File: config.mk
export PLATFORM = asap7
export DESIGN_NAME = int2flt_seq
export DESIGN_NICKNAME = d
export VERILOG_FILES = /design/src/rtl/int2flt_pkg.sv /design/src/rtl/int2flt_norm.sv /design/src/rtl/int2flt_seq.sv
export SDC_FILE = /design/constraint.sdc
export NUM_CORES = 1
export LEC_CHECK = 0
export BUFFER_PORTS_ARGS = -buffer_cell BUFx2_ASAP7_75t_R
export CORE_MARGIN = 0.75
export CORE_UTILIZATION = 28
export CORNER = BC
export CTS_CLUSTER_SIZE = 20
export DETAILED_ROUTE_END_ITERATION = 6
export SYNTH_ARGS = -nofsm -noshare
export SYNTH_HDL_FRONTEND = slang
export SYNTH_HIERARCHICAL = 1
export SYNTH_MINIMUM_KEEP_SIZE = 0
export SYNTH_SLANG_ARGS = --single-unit
File: constraint.sdc
# times in ps, capacitances in fF
create_clock -name Clk -period 240 [get_ports Clk]
set_clock_uncertainty 20 [all_clocks]
set_input_delay 36 -clock Clk [delete_from_list [all_inputs] [get_ports Clk]]
set_output_delay 36 -clock Clk [all_outputs]
set_load 0.5 [all_outputs]
File: src/rtl/int2flt_pkg.sv
// Shared types and constants for the 16-bit integer to half-precision converter.
package int2flt_pkg;

    localparam int INT_W = 16;
    localparam int EXP_W = 5;
    localparam int MAN_W = 10;
    localparam int BIAS  = 15;

    typedef enum logic [2:0] {
        IDLE = 3'd0,
        ABS  = 3'd1,
        NORM = 3'd2,
        PACK = 3'd3,
        DONE = 3'd4
    } state_t;

    typedef struct packed {
        logic             sign;
        logic [EXP_W-1:0] exp;
        logic [MAN_W-1:0] frac;
    } half_t;

    // Magnitude of a two's-complement word; -32768 maps to 16'h8000.
    function automatic logic [INT_W-1:0] mag_of(input logic [INT_W-1:0] v, input logic neg);
        return neg ? (~v + 1'b1) : v;
    endfunction

endpackage

File: src/rtl/int2flt_norm.sv
// Left-shifting normaliser: shifts the magnitude until its MSB is set, counting shifts.
module int2flt_norm
    import int2flt_pkg::*;
(
    input  logic             clk,
    input  logic             reset,
    input  logic             load,
    input  logic [INT_W-1:0] mag_in,
    input  logic             shift_en,
    output logic             norm_done,
    output logic [INT_W-1:0] mag_out,
    output logic [3:0]       s
);

    logic [INT_W-1:0] mag;
    logic [3:0]       cnt;

    // NOTE: sequential state uses non-blocking assignments so every register samples pre-edge values.
    always_ff @(posedge clk) begin
        if (reset) begin
            mag <= '0;
            cnt <= '0;
        end else if (load) begin
            mag <= mag_in;
            cnt <= '0;
        end else if (shift_en && !mag[INT_W-1]) begin
            mag <= mag << 1;
            cnt <= cnt + 4'd1;
        end
    end

    assign norm_done = mag[INT_W-1];
    assign mag_out   = mag;
    assign s         = cnt;

endmodule

File: src/rtl/int2flt_seq.sv
// Multi-cycle int16 -> IEEE-754 half converter with Start/Done handshake; truncates, never rounds.
module int2flt_seq
    import int2flt_pkg::*;
(
    input  logic             Clk,
    input  logic             Reset,
    input  logic             Start,
    input  logic [INT_W-1:0] Int_In,
    output logic [INT_W-1:0] Flt_Out,
    output logic             Done,
    output logic             Busy
);

    localparam logic [EXP_W-1:0] EXP_TOP = EXP_W'(BIAS + INT_W - 1);

    state_t           state, state_nxt;
    logic [INT_W-1:0] int_q;
    logic             sign_q;
    logic             done_q;
    half_t            flt_q;

    logic [INT_W-1:0] abs_mag;
    logic             norm_done;
    logic [INT_W-1:0] mag_out;
    logic [3:0]       s;

    assign abs_mag = mag_of(int_q, sign_q);

    int2flt_norm u_norm (
        .clk       (Clk),
        .reset     (Reset),
        .load      (state == ABS),
        .mag_in    (abs_mag),
        .shift_en  (state == NORM),
        .norm_done (norm_done),
        .mag_out   (mag_out),
        .s         (s)
    );

    // NOTE: the default assignment before the case keeps this combinational block latch-free.
    always_comb begin
        state_nxt = state;
        case (state)
            IDLE, DONE: if (Start) state_nxt = ABS;
            ABS:        state_nxt = (abs_mag == '0) ? PACK : NORM;
            NORM:       if (norm_done) state_nxt = PACK;
            PACK:       state_nxt = DONE;
            default:    state_nxt = IDLE;
        endcase
    end

    always_ff @(posedge Clk) begin
        if (Reset) begin
            state  <= IDLE;
            int_q  <= '0;
            sign_q <= 1'b0;
            done_q <= 1'b0;
            flt_q  <= '0;
        end else begin
            state <= state_nxt;
            case (state)
                IDLE, DONE: begin
                    if (Start) begin
                        int_q  <= Int_In;
                        sign_q <= Int_In[INT_W-1];
                        done_q <= 1'b0;
                    end
                end
                PACK: begin
                    // Zero is forced to +0 so a negative sign never leaks into a zero result.
                    if (mag_out == '0) begin
                        flt_q <= '0;
                    end else begin
                        flt_q.sign <= sign_q;
                        flt_q.exp  <= EXP_TOP - EXP_W'(s);
                        flt_q.frac <= mag_out[INT_W-2 -: MAN_W];
                    end
                    done_q <= 1'b1;
                end
                default: ;
            endcase
        end
    end

    assign Flt_Out = flt_q;
    assign Done    = done_q;
    assign Busy    = (state == ABS) || (state == NORM) || (state == PACK);

endmodule

======== After elaboration in Yosys (flattened, before gate mapping) ========
Cells that the tools add are included.
word-level totals
  output and inout bits ................... 18
  word-level logic and storage cells ...... 43
  flip-flop bits (word level) ............. 57
cells by class
  $add $sub $neg .......................... 3
  bitwise gates (word level) .............. 1
  equal/unequal tests ..................... 6
  reductions and logical operators ........ 14
  multiplexer cells ....................... 10
operators with widths
  operator               number
  $mux 16                4
  $logic_not 16->1       2
  $add 16x1->16 const B  1
  $not 16->16            1
  $pmux 3 s4             1
  $eq 3x2->1 const B     2
  $mux 3                 2
  $reduce_and 2->1       3
  $sub 5x4->5 const A    1
  $add 4x1->4 const B    1
  $ne 2x2->1 const B     2
  $reduce_bool 2->1      2
  $reduce_or 2->1        2
  $eq 3x1->1 const B     1
  $eq 3x3->1 const B     1
  $logic_not 3->1        1
  $logic_or 1x1->1       2
  $mux 1                 2
  $pmux 1 s2             1
  $logic_and 1x1->1      1
  $logic_not 1->1        1

======== Logic depth before layout (Yosys ltp) ========
Gate-level depths: netlist (run 1).
  word-level depth ........................ 6
  gate-level depth with buffers ........... 8
  mapped depth without buffers ............ 6

======== Modules after synthesis ========
Netlist (run 1), hierarchy kept.
by module, submodules not included
  module        instances  area each (um2)  cells an instance
  int2flt_seq   1          29.991           230
  int2flt_norm  1          15.674           127

======== Worst setup path after synthesis (run 1) ========
OpenSTA, ideal clock, no wires.
  path kind ............................... register to register
  from .................................... reg int_q[1]
  to ...................................... reg u_norm.mag[10] (netlist: u_norm/mag_out[10])
  arrival ................................. 187.2 ps
  path buffers ............................ 1
  stages on the path, launching flop included .. 8
  clock period less this slack ............ 222.6 ps
  required time ........................... 204.6 ps
  path slack .............................. 17.4 ps
  cells stage by stage .................... DFFHQNx1 > AND4x1 > BUFx6f > AND4x2 > NOR2x1 > XNOR2x2 > OR2x2 > AND4x1
between the ends
  word-level cells in the longest chain between the ends .. 4
ends and longest elaborated chain
  item                      RTL line            RTL
  start: declaration        int2flt_seq.sv:17   logic [INT_W-1:0] int_q;
  start signal: assignment  int2flt_seq.sv:64   int_q <= Int_In;
  $not 16->16               int2flt_pkg.sv:25   return neg ? (~v + 1'b1) : v;
  $add 16x1->16             int2flt_pkg.sv:25
  $mux 16                   int2flt_pkg.sv:25
  net abs_mag[10]           int2flt_seq.sv:22   logic [INT_W-1:0] abs_mag;
  $mux 16                   int2flt_norm.sv:23  end else if (load) begin
  end signal: assignment    int2flt_norm.sv:24  mag <= mag_in;
  end signal: assignment    int2flt_norm.sv:27  mag <= mag << 1;
  end: declaration          int2flt_norm.sv:15  logic [INT_W-1:0] mag;
The timed path passes the listed nets, and every way through them passes these cells.
A chain may end at the register's enable or synchronous reset.

======== Worst setup path in the final report (run 1) ========
  from .................................... reg int_q[2]
  to ...................................... reg u_norm.mag[10] (netlist: u_norm/mag_out[10])
The elaborated chain is that of the path after synthesis.

==> key figures, run 1 <==
Run status
  • Status: finished clean

STA
  • RSZ-0062 raised after global routing: no
  • Worst hold slack: 3.64 ps
  • Setup violations, final: 0
  • Slew headroom: 72.9%
  • Slew @ Worst Pin: between 80 and 90 ps
  • Period utilization: 91.4%
  • Final Max Tran Viols: 0
  • Fmax: between 4000 and 5000 MHz
  • Hold Vio Cnt, Final: 0
  • Setup TNS: 0 ps
  • Final worst slack: 20.8 ps
  • Tmin final: between 200 and 250 ps

Routing
  • DR vias/cell: ~6
  • Initial DRC count: 61
  • Drt wl/cell: 1.56 um
  • Pre-antenna DRT Iters: 2
  • Post-DRT Antenna Nets: 0
  • Total number of vias: 3,187
  • Drt drc: 0
  • Total Wirelength: between 800 and 900 um

Yosys
  • Syn. warnings: 33
  • Share of synthesized flip-flops with an asynchronous set or reset: 0%
  • Register bit total from synthesis: 56
  • Synth area leaders: DFFHQNx1, OA211x2, OR2x2
  • Average cell area after synthesis: 0.128 sq um
  • Most instantiated library cell after synthesis: DFFHQNx1
  • Cells after Synth: roughly 360
  • Main synth FF type: DFFHQNx1
  • Area fraction of the dominant cell type after synthesis: a little over a third
  • Cell taking the most area after synthesis: DFFHQNx1
  • Netlist cell types: 37
  • Most frequent cells after synthesis: DFFHQNx1, INVx1, OA211x2, OR2x2, NAND2x1
  • Post-Syn Nets: 376
  • Share of the yosys chip area belonging to registers: 35.8%
  • Synthesized area: 45.7 sq um

Hold path
  • Worst Hold Depth: 4
  • Min-Delay Path Class: input pin to flop
  • Min-Delay Startpoint: Reset
  • Endpoint of the worst hold path: Flt_Out[14]$_SDFFE_PP0P_

Layout
  • Post-route cell area: 54.1 sq um
  • Share of layout cells above drive strength 1: 49.4%
  • Non-Filler Instances: ~520
  • Area delta synth->final: 18.4%
  • Filler instances: a little under 800
  • Post-layout util: roughly 33%
  • NumNets Final: between 400 and 500
  • N_diodes: 0

Clock network
  • Post-CTS setup buffers: 0
  • Number of buffers on the longest clock path: 2
  • CTS tree: done
  • Clock root buffer: BUFx4
  • CTS sink cnt: 56
  • Post-cts sizing count: 0
  • Worst-Skew Late Latency: 47 ps
  • CTS Buf Count: 5
  • CTS HTree Levels: 2
  • Worst-path clk slew: 25 ps

Critical path
  • Worst r2r src: int_q[2]$_SDFFE_PP0P_
  • Worst setup EP type: flop
  • CP max FO: 8
  • Reg2Reg Depth: 6
  • R2r endpoint: u_norm/mag_out[10]$_SDFFE_PP0P_
  • CP startpoint kind: flop
  • Critical path type: flop to flop
  • Reg2reg setup slack: roughly 21 ps
  • WP data required: 258 ps
  • Crit path DAT: about 240 ps

Die
  • Initial Util: 28.2%
  • Die height: between 10 and 15 um
  • # rows: 47
  • Chip Width: 14.3 um
  • Full die area: just over 200 sq um
  • Top Ports: 37
  • Core area: 162 sq um

Place
  • Hpwl dp: roughly 600 um
  • Dpl cells: around 480
  • DP Area: 50.1 sq um
  • RD Place Congestion: around 0.52
  • PortBufs: 36
  • Dpl ws: 20.3 ps

Job
  • MaxCap Viol Count: 0

Power
  • Leakage: approximately 37 nW
  • Cell Pwr Density: 18,800 mW/mm^2
  • Power, Total: around 1.0 mW
  • Worst vdd ir: about 4.4 mV

Global route
  • Total gr overflow: 0
  • Pin count of the biggest net entering global routing: 35
  • GR Util All Layers: under 10%
  • First-pass GRT wire length: between 1000 and 1500 um
  • Vias in the first global route: between 3,000 and 4,000
## placed cells by master (no fill, tap or decap), drive strengths merged
master,netlist,routed
OA21,2,2
AO21,12,12
AND2,13,13
XNOR2,9,9
NOR2,11,11
XOR2,8,8
AO22,1,1
OA221,1,1
OA211,26,26
CKINVDC,0,1
OAI21,1,1
NAND3,1,1
NOR3,2,2
AOI21,3,3
OR4,4,4
OAI22,5,5
INV,49,50
OR3,31,31
AO31,3,3
AND3,12,12
AND5,5,5
OR2,26,26
DFFHQN,56,56
NAND2,23,23
BUF,26,94
OR5,2,2
AND4,25,25
## cell families (layout without fill, tap and decap cells)
kind of cell / Yosys count / count (layout) / synth area share (%)
AO/OA/AOI/OAI: 54 / 54 / 14.4
AND/OR/NAND/NOR: 155 / 155 / 33.8
buffers and inverters: 75 / 145 / 10.1
flip-flops: 56 / 56 / 35.8
XOR/XNOR: 17 / 17 / 5.97
## report_power, final
part	switching [mW]	internal, mW
logic	0.150	0.196
clock network	0.131	0.115
registers	0.0244	0.403
## critical path: stages, from the launching register on
cell      delay (ps)
DFFHQNx1          42
AND4x1            43
AND4x2            38
NOR2x1            10
XNOR2x2           21
OR2x2             13
AND4x1            22
## cell type report
cell class              instances  area [sq um]  share of cell area [%]
clock inverters                 2         0.452                   0.836
well taps                      94          2.74                    5.07
multi-input cells             226          24.7                    45.8
inverters                      49          2.16                    3.99
repair buffers                 88          6.71                    12.4
flip-flops and latches         56          16.3                    30.2
clock buffers                   6         0.948                    1.75
## state kept, by name, indices dropped and copies added (netlist names)
| name | count |
|---|---|
| u_norm/s | 4 |
| Flt_Out | 16 |
| Done | 1 |
| int_q | 16 |
| u_norm/mag_out | 16 |
| state | 3 |
## how the worst max path moves through the flow
| stage | start | endpoint |
|---|---|---|
| final | int_q[2]$_SDFFE_PP0P_ | u_norm/mag_out[10]$_SDFFE_PP0P_ |
| after global routing | int_q[2]$_SDFFE_PP0P_ | u_norm/mag_out[10]$_SDFFE_PP0P_ |
| after CTS | int_q[2]$_SDFFE_PP0P_ | u_norm/mag_out[10]$_SDFFE_PP0P_ |
| after detailed placement | int_q[2]$_SDFFE_PP0P_ | u_norm/mag_out[10]$_SDFFE_PP0P_ |
| after global placement | int_q[2]$_SDFFE_PP0P_ | u_norm/mag_out[10]$_SDFFE_PP0P_ |
| after floorplan | int_q[1]$_SDFFE_PP0P_ | u_norm/mag_out[10]$_SDFFE_PP0P_ |
## per-layer routing
layer	routed length [um]	GRT usage (%)
M7	0	0
M6	0	0
M5	17	1.59
M4	47	1.52
M3	367	9.35
M2	380	12.0
## timing repair
item | in CTS | in global routing
setup endpoints to repair | 0 | 0
hold buffers | 36 | 0
endpoints found under the hold margin | 19 | 0
No activity file was read; power rests on OpenSTA's default activity.
==> inputs of run 2 (changes only) <==
==> constraint.sdc (replaced) <==
# times in ps, capacitances in fF
create_clock -name Clk -period 180 [get_ports Clk]
set_clock_uncertainty 20 [all_clocks]
set_input_delay 27 -clock Clk [delete_from_list [all_inputs] [get_ports Clk]]
set_output_delay 27 -clock Clk [all_outputs]
set_load 0.5 [all_outputs]
==> run 2 against run 1 <==
The flow now finishes with violations (negative setup slack). Clock-buffer cell count unchanged. Routed wire length increased by 11%. First-iteration DRC count increased by 6.6%. Die area unchanged. Via count increased by 9.4%. Critical path depth increased by 1. Critical endpoint is now u_norm/mag_out[6]$_SDFFE_PP0P_. Flip-flop and latch count unchanged. Cell count increased by 15%. Design area increased by 17%. Core utilization increased by 5.6 points. Worst hold slack got worse by 1.9 ps.
==> key figures, run 2 (synthesis gave the netlist of run 1 again) <==
Run status
  • Status: finished with violations
  • Violated checks: negative setup slack

Power
  • Worst vdd ir: ~6.0 mV
  • Cell Pwr Density: about 24,000 mW/mm^2
  • Leakage: roughly 48 nW
  • Power, Total: about 1.5 mW

Place
  • DP Area: about 55 sq um
  • RD Place Congestion: roughly 0.53
  • Hpwl dp: ~640 um
  • PortBufs: 36
  • Dpl ws: -36.3 ps

Global route
  • First-pass GRT wire length: ~1500 um
  • Vias in the first global route: 3,341
  • GR Util All Layers: under 10%
  • Total gr overflow: 0
  • Pin count of the biggest net entering global routing: 35

STA
  • Tmin final: 205 ps
  • Fmax: about 5000 MHz
  • Final worst slack: -24.7 ps
  • Period utilization: 114%
  • Slew @ Worst Pin: roughly 53 ps
  • Final Max Tran Viols: 0
  • Worst hold slack: 1.79 ps
  • Hold Vio Cnt, Final: 0
  • Setup violations, final: 25
  • RSZ-0062 raised after global routing: yes
  • Slew headroom: 83.3%

Critical path
  • CP startpoint kind: flop
  • CP max FO: 4
  • Crit path DAT: between 200 and 250 ps
  • Worst setup EP type: flop
  • WP data required: 199 ps
  • CP max stage cell: DFFHQNx2
  • Critical-path cell list: AND4x2 -> BUFx6f -> BUFx6f -> AO21x1 -> XOR2x2 -> OR2x2 -> AND4x1
  • Critical path type: flop to flop
  • Max stage delay on crit path: between 40 and 50 ps
  • Most Frequent Cell on Critical Path: BUFx6f

Routing
  • Drt drc: 0
  • DR vias/cell: 5.83
  • Total Wirelength: 904 um
  • Initial DRC count: 65
  • Total number of vias: ~3,500
  • Post-DRT Antenna Nets: 0
  • Pre-antenna DRT Iters: 4
  • Drt wl/cell: ~1.5 um

Layout
  • Share of layout cells above drive strength 1: about three fifths
  • Filler instances: approximately 780
  • Area delta synth->final: 38.2%
  • Commonest non-fill, non-tap cell in the layout: BUFx2
  • Commonest non-fill, non-tap cells in the layout: BUFx2, BUFx3, DFFHQNx1
  • N_diodes: 0
  • Post-route cell area: ~63 sq um
  • NumNets Final: 522

Job
  • MaxCap Viol Count: 0

Die
  • # rows: 47
  • Initial Util: 28.2%
  • Core area: between 150 and 200 sq um
  • Chip Width: between 10 and 15 um
  • Die height: 14.3 um
  • Full die area: 204 sq um
  • Top Ports: 37

Clock network
  • Worst-Skew Late Latency: between 40 and 50 ps
  • Number of buffers on the longest clock path: 2
  • CTS tree: done
  • CTS HTree Levels: 2
  • CTS sink cnt: between 50 and 60
  • CTS Buf Count: 5
  • Clock root buffer: BUFx4
  • Worst-path clk slew: between 20 and 25 ps

Hold path
  • Min-Delay Path Class: input pin to flop
-- run 2: cell count changes in the layout (fill, tap and decap cells not counted), moves of 2 or more --
cell / previous run / this run
BUFx3: 15 / 69
INVx1: 48 / 43
NAND2x2: 1 / 3
INVx2: 1 / 3
INVx4: 0 / 2
AND3x4: 0 / 3
DFFHQNx1: 56 / 51
AND2x4: 1 / 4
AND3x1: 12 / 9
DFFHQNx2: 0 / 5
BUFx4f: 0 / 2
BUFx6f: 1 / 16
-- run 2: routing by layer --
layer	wire (um)	vias to the layer above	global-route usage, %
M7	0	-	0
M6	0	0	0
M5	18	0	1.40
M4	51	21	1.69
M3	435	110	10.7
M2	399	1850	12.8
M1	-	1507	-
-- run 2: area by class of cell --
class                      count  area, sq um  area share [%]
timing repair buffer         161         14.2            22.5
sequential                    56         16.4            26.0
tap                           94         2.74            4.34
multi-input combinational    230         26.1            41.3
inverter                      49         2.30            3.65
clock buffer                   6        0.948            1.50
clock inverter                 2        0.452           0.716
-- run 2: power breakdown --
part,switching (mW),internal [mW]
combinational,0.247,0.380
sequential,0.0258,0.539
clock,0.176,0.153
-- run 2: what timing repair did --
action	CTS	global route
setup endpoints to repair	28	28
endpoints found under the hold margin	36	0
pin swaps	39	24
cloned	4	1
hold buffers	38	0
gates resized for setup	19	15
setup buffers	17	8
-- run 2: worst max-delay path, delay by kind of cell, from the launching register on --
kind	cells	cell delay (ps)
simple gates	3	66
buf+inv	2	27
compound gates	1	14
flops	1	47
xor+xnor	1	23
-- run 2: stage by stage --
| step | util [%] | cells | setup TNS [ps] |
|---|---|---|---|
| 2_1_floorplan | - | 357 | -349 |
| 3_3_place_gp | 34.0 | 526 | -424 |
| 3_5_place_dp | 34.0 | 526 | -447 |
| 4_1_cts | 38.2 | 591 | -306 |
| 5_1_grt | 39.0 | 598 | -421 |
| 6_report | 39.0 | 598 | -301 |
-- run 2: path summary, 6_finish.rpt --
| check | startpoint | to | slack (ps) | cells past startpoint |
|---|---|---|---|---|
| setup / recovery | int_q[1]$_SDFFE_PP0P_ | u_norm/mag_out[6]$_SDFFE_PP0P_ | -25 | 7 |
| hold / removal | Int_In[2] | int_q[2]$_SDFFE_PP0P_ | 2 | 4 |
| setup reg to reg | int_q[1]$_SDFFE_PP0P_ | u_norm/mag_out[6]$_SDFFE_PP0P_ | -25 | 7 |
| hold reg to reg | Flt_Out[13]$_SDFFE_PP0P_ | Flt_Out[13]$_SDFFE_PP0P_ | 29 | 2 |
==> inputs of run 3 (changes only) <==
--- a/config.mk
+++ b/config.mk
@@ -16,3 +16,4 @@
 export SYNTH_HIERARCHICAL = 1
 export SYNTH_MINIMUM_KEEP_SIZE = 0
 export SYNTH_SLANG_ARGS = --single-unit
+export TNS_END_PERCENT = 1
==> run 3 against run 2 <==
The flow still finishes with violations (negative setup slack). Clock-buffer cell count down 1. Largest power group unchanged. Routed wire length down 5.2%. Critical endpoint is now u_norm/mag_out[10]$_SDFFE_PP0P_. Clock power down 22%. Sequential share of layout area up 1.1 points.
==> key figures, run 3 (synthesis gave the netlist of run 1 again) <==
Layout
  • Post-layout util: a little under two fifths
  • Commonest non-fill, non-tap cell in the layout: BUFx2
  • Commonest non-fill, non-tap cells in the layout: BUFx2, BUFx3, DFFHQNx1
  • Area delta synth->final: 32.4%
  • NumNets Final: between 500 and 600
  • Share of layout cells above drive strength 1: approximately three fifths
  • N_diodes: 0

Critical path
  • Critical path type: flop to flop
  • Worst setup EP type: flop
  • Crit path DAT: about 220 ps
  • CP max FO: 4
  • CP startpoint kind: flop
  • WP data required: about 200 ps

Routing
  • Total number of vias: approximately 3,400
  • DR vias/cell: ~5.9
  • Drt drc: 0
  • Initial DRC count: 58
  • Pre-antenna DRT Iters: 2
  • Total Wirelength: about 860 um
  • Post-DRT Antenna Nets: 0
  • Drt wl/cell: 1.46 um

Global route
  • Total gr overflow: 0
  • Vias in the first global route: approximately 3,300
  • Pin count of the biggest net entering global routing: 35
  • First-pass GRT wire length: roughly 1400 um
  • GR Util All Layers: 5.28%

Place
  • PortBufs: 36
  • RD Place Congestion: between 0.5 and 0.6
  • Hpwl dp: between 600 and 700 um

STA
  • RSZ-0062 raised after global routing: yes
  • Tmin final: around 200 ps
  • Hold Vio Cnt, Final: 0
  • Slew headroom: between 80% and 90%
  • Setup violations, final: 33
  • Period utilization: 113%
  • Final worst slack: -23.8 ps
  • Worst hold slack: approximately 1.7 ps
  • Final Max Tran Viols: 0
  • Fmax: approximately 4900 MHz
  • Slew @ Worst Pin: around 51 ps

Job
  • MaxCap Viol Count: 0

Power
  • Leakage: about 44 nW
  • Cell Pwr Density: approximately 23,000 mW/mm^2
  • Worst vdd ir: 5.49 mV

Hold path
  • Min-Delay Path Class: input pin to flop

Run status
  • Violated checks: negative setup slack
  • Status: finished with violations

Clock network
  • CTS sink cnt: 56
  • CTS tree: done
  • Number of buffers on the longest clock path: 2
  • CTS Buf Count: 5
  • Worst-path clk slew: around 24 ps
  • Worst-Skew Late Latency: 47 ps
  • CTS HTree Levels: 2
  • Clock root buffer: BUFx4

Die
  • # rows: 47
  • Full die area: between 200 and 250 sq um
  • Chip Width: between 10 and 15 um
  • Die height: between 10 and 15 um
  • Initial Util: 28.2%
  • Top Ports: 37
  • Core area: approximately 160 sq um
==> run 3: layout make-up <==
class / instances / area (sq um)
multi-input cells: 226 / 25.2
repair buffers: 155 / 13.0
fillers: 794 / 101
well taps: 94 / 2.74
clock buffers: 5 / 0.510
clock inverters: 3 / 0.525
inverters: 49 / 2.17
flip-flops and latches: 56 / 16.4
==> run 3: timing repair <==
action / 4_1_cts / 5_1_grt
resized for setup: 13 / 3
hold buffers: 37 / 7
setup buffers: 4 / 0
pin swaps: 29 / 5
endpoints found under the setup margin: 28 / 45
hold endpoints to repair: 21 / 7
==> run 3: final timing paths <==
kind | start | to | slack [ps] | cells past startpoint
min reg2reg | Flt_Out[15]$_SDFFE_PP0P_ | Flt_Out[15]$_SDFFE_PP0P_ | 28 | 2
max | int_q[2]$_SDFFE_PP0P_ | u_norm/mag_out[10]$_SDFFE_PP0P_ | -24 | 6
min | Int_In[6] | int_q[6]$_SDFFE_PP0P_ | 2 | 4
max reg2reg | int_q[2]$_SDFFE_PP0P_ | u_norm/mag_out[10]$_SDFFE_PP0P_ | -24 | 6
==> run 3: per-layer routing <==
layer	track usage, %	wire (um)	up-vias
M2	12.4	382	1801
M7	0	0	-
M1	-	-	1483
M5	1.53	18	0
M6	0	0	0
M4	1.52	54	19
M3	10.2	402	137
==> run 3: report_power, final <==
group	switching [mW]	total (mW)	leakage [nW]	internal [mW]
combinational	0.233	0.586	34.5	0.353
clock	0.175	0.257	0.638	0.0829
sequential	0.0248	0.562	9.21	0.538
total	0.432	1.41	44.3	0.973
==> run 3: metrics by stage <==
step / setup TNS [ps] / instance area [sq um] / worst slack, ps / power [mW] / std cells
detailed placement: -466 / 55.3 / -30.6 / 1.13 / 533
CTS: -286 / 59.7 / -24.0 / 1.40 / 581
floorplan: -812 / 45.7 / -42.2 / 0.996 / 357
global route: -456 / 60.5 / -28.6 / 1.45 / 588
global placement: -432 / 55.3 / -29.5 / 1.13 / 533
finish: -281 / 60.5 / -23.8 / 1.41 / 588
==> run 3: worst max-delay path, cell delays in order (launching register included) <==
cell	delay (ps)
DFFHQNx1	45
AND4x2	32
AND4x2	32
NOR2x1	10
XNOR2x2	21
OR2x2	13
AND4x1	22
